--- config.mk ---
export PLATFORM = asap7
export DESIGN_NAME = uart_rx
export DESIGN_NICKNAME = d
export VERILOG_FILES = /design/src/rtl/uart_rx.sv
export SDC_FILE = /design/constraint.sdc
export NUM_CORES = 1
export LEC_CHECK = 0
export BUFFER_PORTS_ARGS = -buffer_cell BUFx2_ASAP7_75t_R
export CAP_MARGIN = 20
export CORE_MARGIN = 1
export CORE_UTILIZATION = 45
export CORNER = BC
export DETAILED_ROUTE_END_ITERATION = 8
export GPL_ROUTABILITY_DRIVEN = 0
export PLACE_DENSITY_LB_ADDON = 0.25
export SYNTH_ARGS = -nofsm -noshare
export SYNTH_HDL_FRONTEND = slang
export SYNTH_SLANG_ARGS = --single-unit
--- constraint.sdc ---
# times in ps, capacitances in fF
create_clock -name sys_clk -period 365 [get_ports sys_clk]
set_input_delay 0 -clock sys_clk [delete_from_list [all_inputs] [get_ports sys_clk]]
set_output_delay 0 -clock sys_clk [all_outputs]
set_load 0.5 [all_outputs]
--- src/rtl/uart_rx.sv ---
// UART receiver, 8N2 LSB-first, mid-bit sampling; each good byte is written into the wFIFO.
// Two-process FSM with a separate datapath register block driven by the FSM's strobes.
module uart_rx #(
    parameter int CLK_FREQ  = 100_000_000,
    parameter int BAUD_RATE = 9600,
    parameter int D_WIDTH   = 8
) (
    input  logic               sys_clk,
    input  logic               sys_rst_n,
    input  logic               rx,
    output logic [D_WIDTH-1:0] rx_data,
    output logic               rx_done,
    output logic               frame_err,
    output logic               overrun_err,
    input  logic               wfifo_full,
    output logic               wfifo_wr_en,
    output logic [D_WIDTH-1:0] wfifo_wr_data
);

    localparam int CNT_W        = 15;
    localparam int BAUD_CNT_MAX = CLK_FREQ / BAUD_RATE - 1;
    localparam int BAUD_CNT_MID = BAUD_CNT_MAX / 2;
    localparam int IDX_W        = (D_WIDTH > 1) ? $clog2(D_WIDTH) : 1;

    localparam logic [CNT_W-1:0] CNT_MAX  = CNT_W'(BAUD_CNT_MAX);
    localparam logic [CNT_W-1:0] CNT_MID  = CNT_W'(BAUD_CNT_MID);
    localparam logic [IDX_W-1:0] BIT_LAST = IDX_W'(D_WIDTH - 1);

    typedef enum logic [2:0] {
        S_IDLE,
        S_START,
        S_DATA,
        S_STOP1,
        S_STOP2
    } state_t;

    state_t             r_state;
    state_t             w_state_nxt;
    logic               r_rx_meta;
    logic               r_rx_s;
    logic               r_rx_s_d;
    logic [CNT_W-1:0]   r_baud_cnt;
    logic [IDX_W-1:0]   r_bit_idx;
    logic [D_WIDTH-1:0] r_shift;
    logic               r_stop1_ok;
    logic [D_WIDTH-1:0] r_rx_data;
    logic               r_rx_done;
    logic               r_frame_err;
    logic               r_overrun_err;
    logic               r_wr_en;

    logic w_fall;
    logic w_sample;
    logic w_start_ok;
    logic w_shift;
    logic w_stop1;
    logic w_eval;
    logic w_good;

    // Two-flop synchronizer plus one delay flop for edge detection; idle level is high.
    always_ff @(posedge sys_clk or negedge sys_rst_n) begin
        if (!sys_rst_n) begin
            r_rx_meta <= 1'b1;
            r_rx_s    <= 1'b1;
            r_rx_s_d  <= 1'b1;
        end else begin
            // NOTE: state registers use non-blocking assignments so every flop sees pre-edge values.
            r_rx_meta <= rx;
            r_rx_s    <= r_rx_meta;
            r_rx_s_d  <= r_rx_s;
        end
    end

    assign w_fall   = r_rx_s_d & ~r_rx_s;
    assign w_sample = (r_baud_cnt == CNT_MID);
    assign w_good   = r_stop1_ok & r_rx_s;

    always_ff @(posedge sys_clk or negedge sys_rst_n) begin
        if (!sys_rst_n) begin
            r_state <= S_IDLE;
        end else begin
            r_state <= w_state_nxt;
        end
    end

    always_comb begin
        // NOTE: every combinational output gets a default first so no path can infer a latch.
        w_state_nxt = r_state;
        w_start_ok  = 1'b0;
        w_shift     = 1'b0;
        w_stop1     = 1'b0;
        w_eval      = 1'b0;
        case (r_state)
            S_IDLE: begin
                if (w_fall) w_state_nxt = S_START;
            end
            S_START: begin
                if (w_sample) begin
                    w_start_ok  = ~r_rx_s;
                    w_state_nxt = r_rx_s ? S_IDLE : S_DATA;
                end
            end
            S_DATA: begin
                if (w_sample) begin
                    w_shift = 1'b1;
                    if (r_bit_idx == BIT_LAST) w_state_nxt = S_STOP1;
                end
            end
            S_STOP1: begin
                if (w_sample) begin
                    w_stop1     = 1'b1;
                    w_state_nxt = S_STOP2;
                end
            end
            S_STOP2: begin
                // Leaving at mid-stop leaves half a bit to catch a back-to-back start edge.
                if (w_sample) begin
                    w_eval      = 1'b1;
                    w_state_nxt = S_IDLE;
                end
            end
            default: w_state_nxt = S_IDLE;
        endcase
    end

    always_ff @(posedge sys_clk or negedge sys_rst_n) begin
        if (!sys_rst_n) begin
            r_baud_cnt <= '0;
            r_bit_idx  <= '0;
            r_shift    <= '0;
            r_stop1_ok <= 1'b0;
        end else begin
            if (r_state == S_IDLE || r_baud_cnt == CNT_MAX) begin
                r_baud_cnt <= '0;
            end else begin
                r_baud_cnt <= r_baud_cnt + 1'b1;
            end
            if (w_start_ok) begin
                r_bit_idx <= '0;
            end else if (w_shift) begin
                r_bit_idx <= r_bit_idx + 1'b1;
            end
            if (w_shift) r_shift <= {r_rx_s, r_shift[D_WIDTH-1:1]};
            if (w_stop1) r_stop1_ok <= r_rx_s;
        end
    end

    // Frame evaluation; wfifo_full only matters at the STOP2 sample.
    always_ff @(posedge sys_clk or negedge sys_rst_n) begin
        if (!sys_rst_n) begin
            r_rx_data     <= '0;
            r_rx_done     <= 1'b0;
            r_frame_err   <= 1'b0;
            r_overrun_err <= 1'b0;
            r_wr_en       <= 1'b0;
        end else begin
            r_rx_done     <= 1'b0;
            r_frame_err   <= 1'b0;
            r_overrun_err <= 1'b0;
            r_wr_en       <= 1'b0;
            if (w_eval) begin
                if (w_good) begin
                    r_rx_data     <= r_shift;
                    r_rx_done     <= 1'b1;
                    r_overrun_err <= wfifo_full;
                    r_wr_en       <= ~wfifo_full;
                end else begin
                    r_frame_err <= 1'b1;
                end
            end
        end
    end

    assign rx_data       = r_rx_data;
    assign wfifo_wr_data = r_rx_data;
    assign rx_done       = r_rx_done;
    assign frame_err     = r_frame_err;
    assign overrun_err   = r_overrun_err;
    assign wfifo_wr_en   = r_wr_en;

endmodule

==> flow_summary.toml, run 1 <==
[status]
run_status = "finished clean"

[route]
vias_per_cell = 6.095
detailroute.via_count = 2109
drc_errors = 0
route.final.wire_length_um = 502
route.antenna.remaining_nets = 0
initialDrtViolationCount = 63
drtPass1Iterations = 3
route.detailed.wl_per_inst_um = 1.451

[yosys]
syn-mean-instance-area_um2 = 0.1512
ys_types = 26
yosys_warnings = 1
yosysTopAreaCellShare_pct = 53.21
yosys.area.top_type = "DFFASRHQNx1"
netlist_instances = 212
synth_sequential_area_ratio_pct = 53.21
synth.top_cells.by_area = "DFFASRHQNx1 53%, AND3x1 6.3%, AOI21x1 6.2%"
postSynthRegisterBits = 45
post_synth_instance_area_um2 = 32.06

[sta]
final_max_slew_viol_count = 0
final-hold-violation-count = 0
setup_repair_after_global_routing_missed_its_margin = "false"
final.period_utilization_pct = 64.43
fin_worst_skew_ps = 5.130
total_negative_setup_slack_ps = 0
min_period_ps = 235.2
finalSetupViolations = 0
worst_slew_pin_slew_ps = 115.5
relative_slew_slack_pct = 63.91
clock.fmax_mhz = 4252

[hold_path]
min-delay-path-class = "input pin to asynchronous set/reset pin"

[die]
chipHeight_um = 10.44
row_count = 30
effective_utilization_at_floorplan_pct = 47.29
top_level_port_count = 24
coreArea_um2 = 67.80
die_width_um = 10.44
dieArea_um2 = 109.0

[placement]
post-dp-hpwl_um = 351.4
port-buffer-count = 23

[critical_path]
path_cells = "NAND2x1, OR5x1, NOR3x1, NAND2x1, AOI21x1"
path_delay_family = "simple AND/OR/NAND/NOR gates"
cp.required_ps = 393
worst_endpoint_data_arrival_time_ps = 263
timing.critical_path.to_type = "flop"
crit_top_cell = "NAND2x1"
timing_worst_setup_path_type = "flop to flop"
critical-path-max-stage-delay_ps = 64
worstPathMaxFanout = 16
critical-path-slowest-cell = "DFFASRHQNx1"
timing.critical_path.from_type = "flop"
critical_path.n_buffers_inverters = 0

[clock_tree]
tritoncts = "done"
htreeDepth = 2
clock_sinks = 45
post_cts_resized = 0
skew_pair_late_insertion_delay_ps = 42
ctsRootBufferMaster = "BUFx2"
cts-root-to-sink-buffers = 2
cts.repair_timing.setup_buffer_count = 0
path_clk_slew_ps = 32
cts-buffers-inserted = 5

[layout]
flow.area_growth_from_synthesis_pct = 18.10
fillerInstances = 383
multi_input_gate_area_in_the_final_layout_um2 = 12.63
regArea_um2 = 17.06
finish.net_count = 289
final_layout_size_suffix_gt1_share_pct = 26.57
antenna_cells_inserted = 0

[power]
power_consumption_w = 0.0003248
power_density_mw_per_mm2 = 8577
power.leakage_nw = 16.87
peakVddDrop_mv = 2.305

[global_routing]
globalRoute.totalOverflow = 0
via_count_of_the_first_global_routing_pass = 1909
grt_usage_pct = 5.974
wire_length_of_the_first_global_routing_pass_um = 870
grt_start_max_net_pins = 37

[run]
cap_violations = 0
==> final timing paths <==
kind	start	end	slack [ps]	cells past startpoint
setup / recovery	r_baud_cnt[5]$_DFF_PN0_	r_shift[6]$_DFFE_PN0P_	130	5
hold / removal	sys_rst_n	rx_done$_DFF_PN0_	2	5
setup reg to reg	r_baud_cnt[5]$_DFF_PN0_	r_shift[6]$_DFFE_PN0P_	130	5
hold reg to reg	r_rx_meta$_DFF_PN1_	r_rx_s$_DFF_PN1_	32	1
max in group asynchronous	sys_rst_n	r_baud_cnt[0]$_DFF_PN0_	318	5
min in group sys_clk	wfifo_full	wfifo_wr_en$_DFF_PN0_	7	6
==> stage by stage <==
| stage | std cells | worst slack [ps] | hold slack [ps] | cell area (µm²) | utilization [%] |
|---|---|---|---|---|---|
| after floorplan | 256 | 151.6 | -25.79 | 33.99 | - |
| after global placement | 324 | 141.4 | 1.149 | 36.22 | 53.42 |
| after detailed placement | 324 | 138.1 | 1.251 | 36.22 | 53.42 |
| after CTS | 345 | 132.6 | 0.07094 | 37.79 | 55.74 |
| after global routing | 346 | 122.0 | 1.297 | 37.86 | 55.85 |
| final | 346 | 129.8 | 2.247 | 37.86 | 55.85 |
==> sequential cells by signal (all words and copies together) (netlist names), 3 cells and up <==
name,flops
r_state,3
r_baud_cnt,15
r_bit_idx,3
rx_data,8
r_shift,8
==> cell families after synthesis <==
| group | after synthesis | synth area share (%) |
|---|---|---|
| flip-flops | 45 | 53.21 |
| AO/OA/AOI/OAI | 32 | 11.55 |
| other | 1 | 0.1364 |
| XOR/XNOR | 4 | 2.001 |
| buffers and inverters | 41 | 7.276 |
| AND/OR/NAND/NOR | 89 | 25.83 |
==> power by group <==
| group | switching [W] | internal, W | total, W | leakage [nW] |
|---|---|---|---|---|
| logic | 0.0000306 | 0.0000372 | 0.0000678 | 11.8 |
| registers | 0.0000244 | 0.000141 | 0.000166 | 4.69 |
| clock network | 0.0000665 | 0.0000249 | 0.0000914 | 0.413 |
| total | 0.000121 | 0.000203 | 0.000325 | 16.9 |
==> layout make-up <==
cell class / instances / share of cell area (%)
clock buffer: 5 / 0.9626
timing repair buffer: 37 / 7.124
clock inverter: 3 / 0.6931
tap: 60 / 4.621
sequential: 45 / 45.05
tie: 45 / 5.198
inverter: 26 / 3.003
multi-input combinational: 125 / 33.35
==> layer usage <==
metal | wire length, µm | vias to the layer above | GRT usage, %
M7 | 0 | - | 0
M4 | 47 | 11 | 2.203
M3 | 239 | 111 | 11.25
M1 | - | 801 | -
M5 | 11 | 0 | 1.642
M2 | 203 | 1186 | 14.33
M6 | 0 | 0 | 0
==> worst register-to-register path: stages, from the launching register on <==
cell and delay, ps:
DFFASRHQNx1 64, NAND2x1 10, OR5x1 43, NOR3x1 48, NAND2x1 40, AOI21x1 18
==> repair_timing <==
action                     4_1_cts  5_1_grt
setup endpoints to repair        0        0
hold endpoints to repair        45        1
hold buffers                    13        1
==> cell usage in the layout (no fill, tap or decap), drive strengths merged, types with 3 or more instances in the layout <==
cell type,instances
DFFASRHQN,45
TIEHI,45
BUF,42
INV,29
AND3,23
AOI21,17
NAND2,14
AND2,14
OR3,11
NOR2,7
OR4,5
OR5,5
OAI21,5
OR2,4
OA21,4
AND5,3
AO21,3
==> synthesized netlist by cell type <==
cell          n
AND3x1       23
BUFx6f        1
BUFx3         2
NAND2x1      14
TIEHIx1       1
AND2x2       14
NOR2x1        7
OR3x2         2
BUFx2        12
OA211x2       2
AND5x1        3
OR4x1         5
NOR3x1        2
XOR2x2        2
DFFASRHQNx1  45
AND4x1        1
OR2x2         4
OR3x1         9
AO21x1        3
AO31x2        1
INVx1        26
XNOR2x2       2
OA21x2        4
OR5x1         5
AOI21x1      17
OAI21x1       5
(Power assumes the default switching activity.)
==> run 2: changes to the inputs <==
==> constraint.sdc (replaced) <==
# times in ps, capacitances in fF
create_clock -name sys_clk -period 210 [get_ports sys_clk]
set_input_delay 0 -clock sys_clk [delete_from_list [all_inputs] [get_ports sys_clk]]
set_output_delay 0 -clock sys_clk [all_outputs]
set_load 0.5 [all_outputs]
==> run 2 against run 1 <==
Effect of this change: critical path depth unchanged; cell area up 3.9%; utilization up 2.2 points; clock-buffer cell count up 2.
==> flow_summary.toml, run 2 (synthesis results as in run 1) <==
[run]
cap_violations = 0

[layout]
finish.net_count = 305
top_library_cells_by_usage_in_the_layout_fill_and_taps_aside = "45 x DFFASRHQNx1, 45 x TIEHIx1, 42 x BUFx2"
final_layout_size_suffix_gt1_share_pct = 30.46
flow.area_growth_from_synthesis_pct = 22.69
largest_reg_flops = 15
antenna_cells_inserted = 0
largest-register = "r_baud_cnt"

[clock_tree]
cts.repair_timing.setup_buffer_count = 0
tritoncts = "done"
post_cts_resized = 0
cts-buffers-inserted = 5
ctsRootBufferMaster = "BUFx2"
htreeDepth = 2
clock_sinks = 45
skew_pair_late_insertion_delay_ps = 41
postCtsHoldBufs = 13
path_clk_slew_ps = 31
cts-root-to-sink-buffers = 2

[die]
effective_utilization_at_floorplan_pct = 47.29
die_width_um = 10.44
row_count = 30
chipHeight_um = 10.44
top_level_port_count = 24
coreArea_um2 = 67.80
dieArea_um2 = 109.0

[route]
route.final.wire_length_um = 523
drc_errors = 0
route.detailed.wl_per_inst_um = 1.445
vias_per_cell = 5.972
drtPass1Iterations = 2
detailroute.via_count = 2162
initialDrtViolationCount = 40
route.antenna.remaining_nets = 0

[sta]
clock.fmax_mhz = 4876
final_max_slew_viol_count = 0
worst_slew_pin_slew_ps = 88.74
finalSetupViolations = 0
setup_repair_after_global_routing_missed_its_margin = "false"
final.period_utilization_pct = 97.66
relative_slew_slack_pct = 72.27
total_negative_setup_slack_ps = 0
final-hold-violation-count = 0
min_period_ps = 205.1
fin_worst_skew_ps = 4.260

[critical_path]
timing_worst_setup_path_type = "flop to flop"
cp.required_ps = 239
critical-path-slowest-cell = "DFFASRHQNx1"
path_cells = "OR5x1, OR4x1, OR3x1, XOR2x2, AND2x2"
timing.critical_path.to_type = "flop"
worst_endpoint_data_arrival_time_ps = 234
path_delay_family = "simple AND/OR/NAND/NOR gates"
worstPathMaxFanout = 4
timing.critical_path.from_type = "flop"
critical_path.n_buffers_inverters = 0
critical-path-max-stage-delay_ps = 55

[global_routing]
wire_length_of_the_first_global_routing_pass_um = 886
globalRoute.totalOverflow = 0
via_count_of_the_first_global_routing_pass = 1954
grt_start_max_net_pins = 27
grt_usage_pct = 6.254

[placement]
post-dp-hpwl_um = 377
port-buffer-count = 23

[power]
internal_power_w = 0.0003982
power_consumption_w = 0.0006061
seqPwrFrac_pct = 44.8
power.leakage_nw = 18.77
power_density_mw_per_mm2 = 15410
fraction_of_power_spent_switching_nets_pct = 34.29
p_switching_w = 0.0002078
pwr-share-comb_pct = 27.6
peakVddDrop_mv = 3.472
clock_power_share_pct = 27.6

[status]
run_status = "finished clean"

[hold_path]
min-delay-path-class = "input pin to asynchronous set/reset pin"
-- run 2: worst reg2reg max path: cells and delay by family, from the launching register on --
family | cells | stage delay [ps]
simple gates | 4 | 112
flops | 1 | 55
xor+xnor | 1 | 25
-- run 2: path summary, 6_finish.rpt --
check	from	end	slack (ps)	cells past startpoint
min in group sys_clk	rx	r_rx_meta$_DFF_PN1_	3	5
max in group asynchronous	sys_rst_n	r_rx_s_d$_DFF_PN1_	147	5
hold / removal	sys_rst_n	r_rx_meta$_DFF_PN1_	0.4	5
hold reg to reg	r_rx_meta$_DFF_PN1_	r_rx_s$_DFF_PN1_	32	1
setup reg to reg	r_baud_cnt[3]$_DFF_PN0_	r_baud_cnt[14]$_DFF_PN0_	5	5
setup / recovery	r_baud_cnt[3]$_DFF_PN0_	r_baud_cnt[14]$_DFF_PN0_	5	5
-- run 2: power groups by stage --
stage                     clock (W)  sequential (W)  combinational (W)
after global placement            0        0.000278           0.000160
after detailed placement          0        0.000279           0.000161
after floorplan                   0        0.000283           0.000116
after CTS                  0.000169        0.000272           0.000167
final                      0.000167        0.000272           0.000167
after global routing       0.000178        0.000274           0.000175
-- run 2: final cells by class --
cell class | count | area (µm²)
Fill cell | 377 | 28.46
Sequential cell | 45 | 17.06
Multi-Input combinational cell | 125 | 12.63
Timing Repair Buffer | 53 | 4.112
Tie cell | 45 | 1.968
Tap cell | 60 | 1.750
Inverter | 26 | 1.137
Clock buffer | 7 | 0.6124
Clock inverter | 1 | 0.07290
-- run 2: metrics by stage --
| step | util, % | instances | setup WS (ps) | hold slack [ps] | cell area, µm² |
|---|---|---|---|---|---|
| global route | 58.02 | 362 | 0.7796 | 0.3279 | 39.34 |
| detailed placement | 55.61 | 341 | 11.44 | 1.304 | 37.70 |
| floorplan | - | 256 | 0.5092 | -25.79 | 33.99 |
| finish | 58.02 | 362 | 4.912 | 0.4243 | 39.34 |
| global placement | 55.61 | 341 | 11.99 | 1.112 | 37.70 |
| CTS | 58.02 | 362 | 6.584 | 0.5760 | 39.34 |
-- run 2: metal layers --
layer	vias up	routed length (µm)	share of wire [%]	GRT usage, %
M2	1210	209	40	14.90
M6	0	0	0	0
M5	0	12	2.3	1.833
M4	15	47	9.0	2.167
M1	833	-	-	-
M7	-	0	0	0
M3	104	253	48	11.88
==> run 3: changes to the inputs <==
--- a/config.mk
+++ b/config.mk
@@ -12,7 +12,7 @@
 export CORNER = BC
 export DETAILED_ROUTE_END_ITERATION = 8
 export GPL_ROUTABILITY_DRIVEN = 0
-export PLACE_DENSITY_LB_ADDON = 0.25
+export PLACE_DENSITY = 0.77
 export SYNTH_ARGS = -nofsm -noshare
 export SYNTH_HDL_FRONTEND = slang
 export SYNTH_SLANG_ARGS = --single-unit
==> run 3 against run 2 <==
Effect of this change: sequential share of layout area shrank 0.33 points; combinational power barely moved; power grew 5.8%; critical path type unchanged; largest power group unchanged; highest routed layer unchanged; clock-buffer cell count increased by 1.
==> flow_summary.toml, run 3 (synthesis results as in run 1) <==
[sta]
finalSetupViolations = 0
min_period_ps = 200.0
relative_slew_slack_pct = 75.70
final.period_utilization_pct = 95.26
worst_slew_pin_slew_ps = 77.75
total_negative_setup_slack_ps = 0
final_max_slew_viol_count = 0
hold_ws_ps = 3.701
fin_worst_skew_ps = 4.027
clock.fmax_mhz = 4999
setup_repair_after_global_routing_missed_its_margin = "false"
final-hold-violation-count = 0

[run]
cap_violations = 0

[die]
chipHeight_um = 10.44
top_level_port_count = 24
dieArea_um2 = 109.0
coreArea_um2 = 67.80
row_count = 30
effective_utilization_at_floorplan_pct = 47.29
die_width_um = 10.44

[power]
fraction_of_power_spent_switching_nets_pct = 31.61
power_consumption_w = 0.0006411
power_density_mw_per_mm2 = 16170
clock_power_share_pct = 31.7
pwr-share-comb_pct = 26.2
p_switching_w = 0.0002027
internal_power_w = 0.0004384
seqPwrFrac_pct = 42.1
peakVddDrop_mv = 4.286
power.leakage_nw = 19.13

[clock_tree]
htreeDepth = 2
clock_sinks = 45
cts-buffers-inserted = 5
tritoncts = "done"
post_cts_resized = 0
cts.repair_timing.setup_buffer_count = 0
skew_pair_late_insertion_delay_ps = 40
cts-root-to-sink-buffers = 2
postCtsHoldBufs = 13
ctsRootBufferMaster = "BUFx2"
path_clk_slew_ps = 28

[layout]
antenna_cells_inserted = 0
flow.area_growth_from_synthesis_pct = 23.65
largest_reg_flops = 15
final_layout_size_suffix_gt1_share_pct = 30.69
finish.net_count = 306
final_area_um2 = 39.64
fillerInstances = 367
largest-register = "r_baud_cnt"
final_cells = 363
top_library_cells_by_usage_in_the_layout_fill_and_taps_aside = "45 x DFFASRHQNx1, 45 x TIEHIx1, 42 x BUFx2"

[placement]
post-dp-hpwl_um = 372.8
post-place-cells = 342
port-buffer-count = 23
placed_cell_area_um2 = 37.79

[route]
drtPass1Iterations = 4
drt-m2-wl_um = 206
route.final.wire_length_um = 509
initialDrtViolationCount = 43
drc_errors = 0
routed-wl-m3_um = 253
vias_per_cell = 5.788
route.detailed.wl_per_inst_um = 1.402
m4_wirelength_um = 36
detailroute.via_count = 2101
route.antenna.remaining_nets = 0

[global_routing]
grt_start_max_net_pins = 26
via_count_of_the_first_global_routing_pass = 1993
wire_length_of_the_first_global_routing_pass_um = 882
globalRoute.totalOverflow = 0
grt_usage_pct = 6.147

[critical_path]
timing_worst_setup_path_type = "flop to flop"
timing.critical_path.to_type = "flop"
worstPathMaxFanout = 4
worst_endpoint_data_arrival_time_ps = 229
cp.required_ps = 238
timing.critical_path.from_type = "flop"

[hold_path]
min-delay-path-class = "input pin to flop"

[status]
run_status = "finished clean"
-- run 3: changes by cell type in the layout (fill, tap and decap cells not counted) --
cell    change
INVx3       -1
BUFx8       -1
BUFx12      +2
BUFx3       +1
-- run 3: power by group through the flow --
stage	registers (W)	logic, W	clock network (W)
final	0.000270	0.000168	0.000203
after global routing	0.000273	0.000177	0.000214
after CTS	0.000270	0.000168	0.000206
after detailed placement	0.000277	0.000163	0
after global placement	0.000277	0.000162	0
after floorplan	0.000283	0.000116	0
-- run 3: final timing paths --
path | from | endpoint | slack (ps) | cells after the start
min in group asynchronous | sys_rst_n | r_rx_s$_DFF_PN1_ | 4 | 5
max in group asynchronous | sys_rst_n | r_baud_cnt[8]$_DFF_PN0_ | 172 | 5
worst max-delay path | r_baud_cnt[3]$_DFF_PN0_ | r_baud_cnt[14]$_DFF_PN0_ | 10 | 5
worst min-delay path | rx | r_rx_meta$_DFF_PN1_ | 4 | 5
worst max register to register | r_baud_cnt[3]$_DFF_PN0_ | r_baud_cnt[14]$_DFF_PN0_ | 10 | 5
worst min register to register | r_rx_meta$_DFF_PN1_ | r_rx_s$_DFF_PN1_ | 32 | 1
-- run 3: cell type report --
type | count | area (µm²) | area share, %
timing repair buffer | 54 | 4.199 | 10.59
multi-input combinational | 125 | 12.63 | 31.85
tie | 45 | 1.968 | 4.965
sequential | 45 | 17.06 | 43.03
tap | 60 | 1.750 | 4.413
inverter | 26 | 1.137 | 2.869
clock buffer | 8 | 0.9040 | 2.280
-- run 3: critical path, stage by stage, from the launching register on --
cell and delay (ps):
DFFASRHQNx1 54, OR5x1 41, OR4x1 30, OR3x1 25, XOR2x2 25, AND2x2 14
-- run 3: layer usage --
metal  vias up  global-route usage (%)  part of all wire (%)
M6           0                       0                     0
M1         835                       -                     -
M4          13                   1.542                   7.1
M5           0                   1.871                   2.4
M2        1153                   14.29                    40
M3         100                   12.36                    50
M7           -                       0                     0
-- run 3: metrics by stage --
stage / util, % / setup slack (ps)
4_1_cts: 58.47 / 9.503
2_1_floorplan: - / 0.5092
6_report: 58.47 / 9.964
3_5_place_dp: 55.74 / 14.46
3_3_place_gp: 55.74 / 14.40
5_1_grt: 58.47 / 2.597
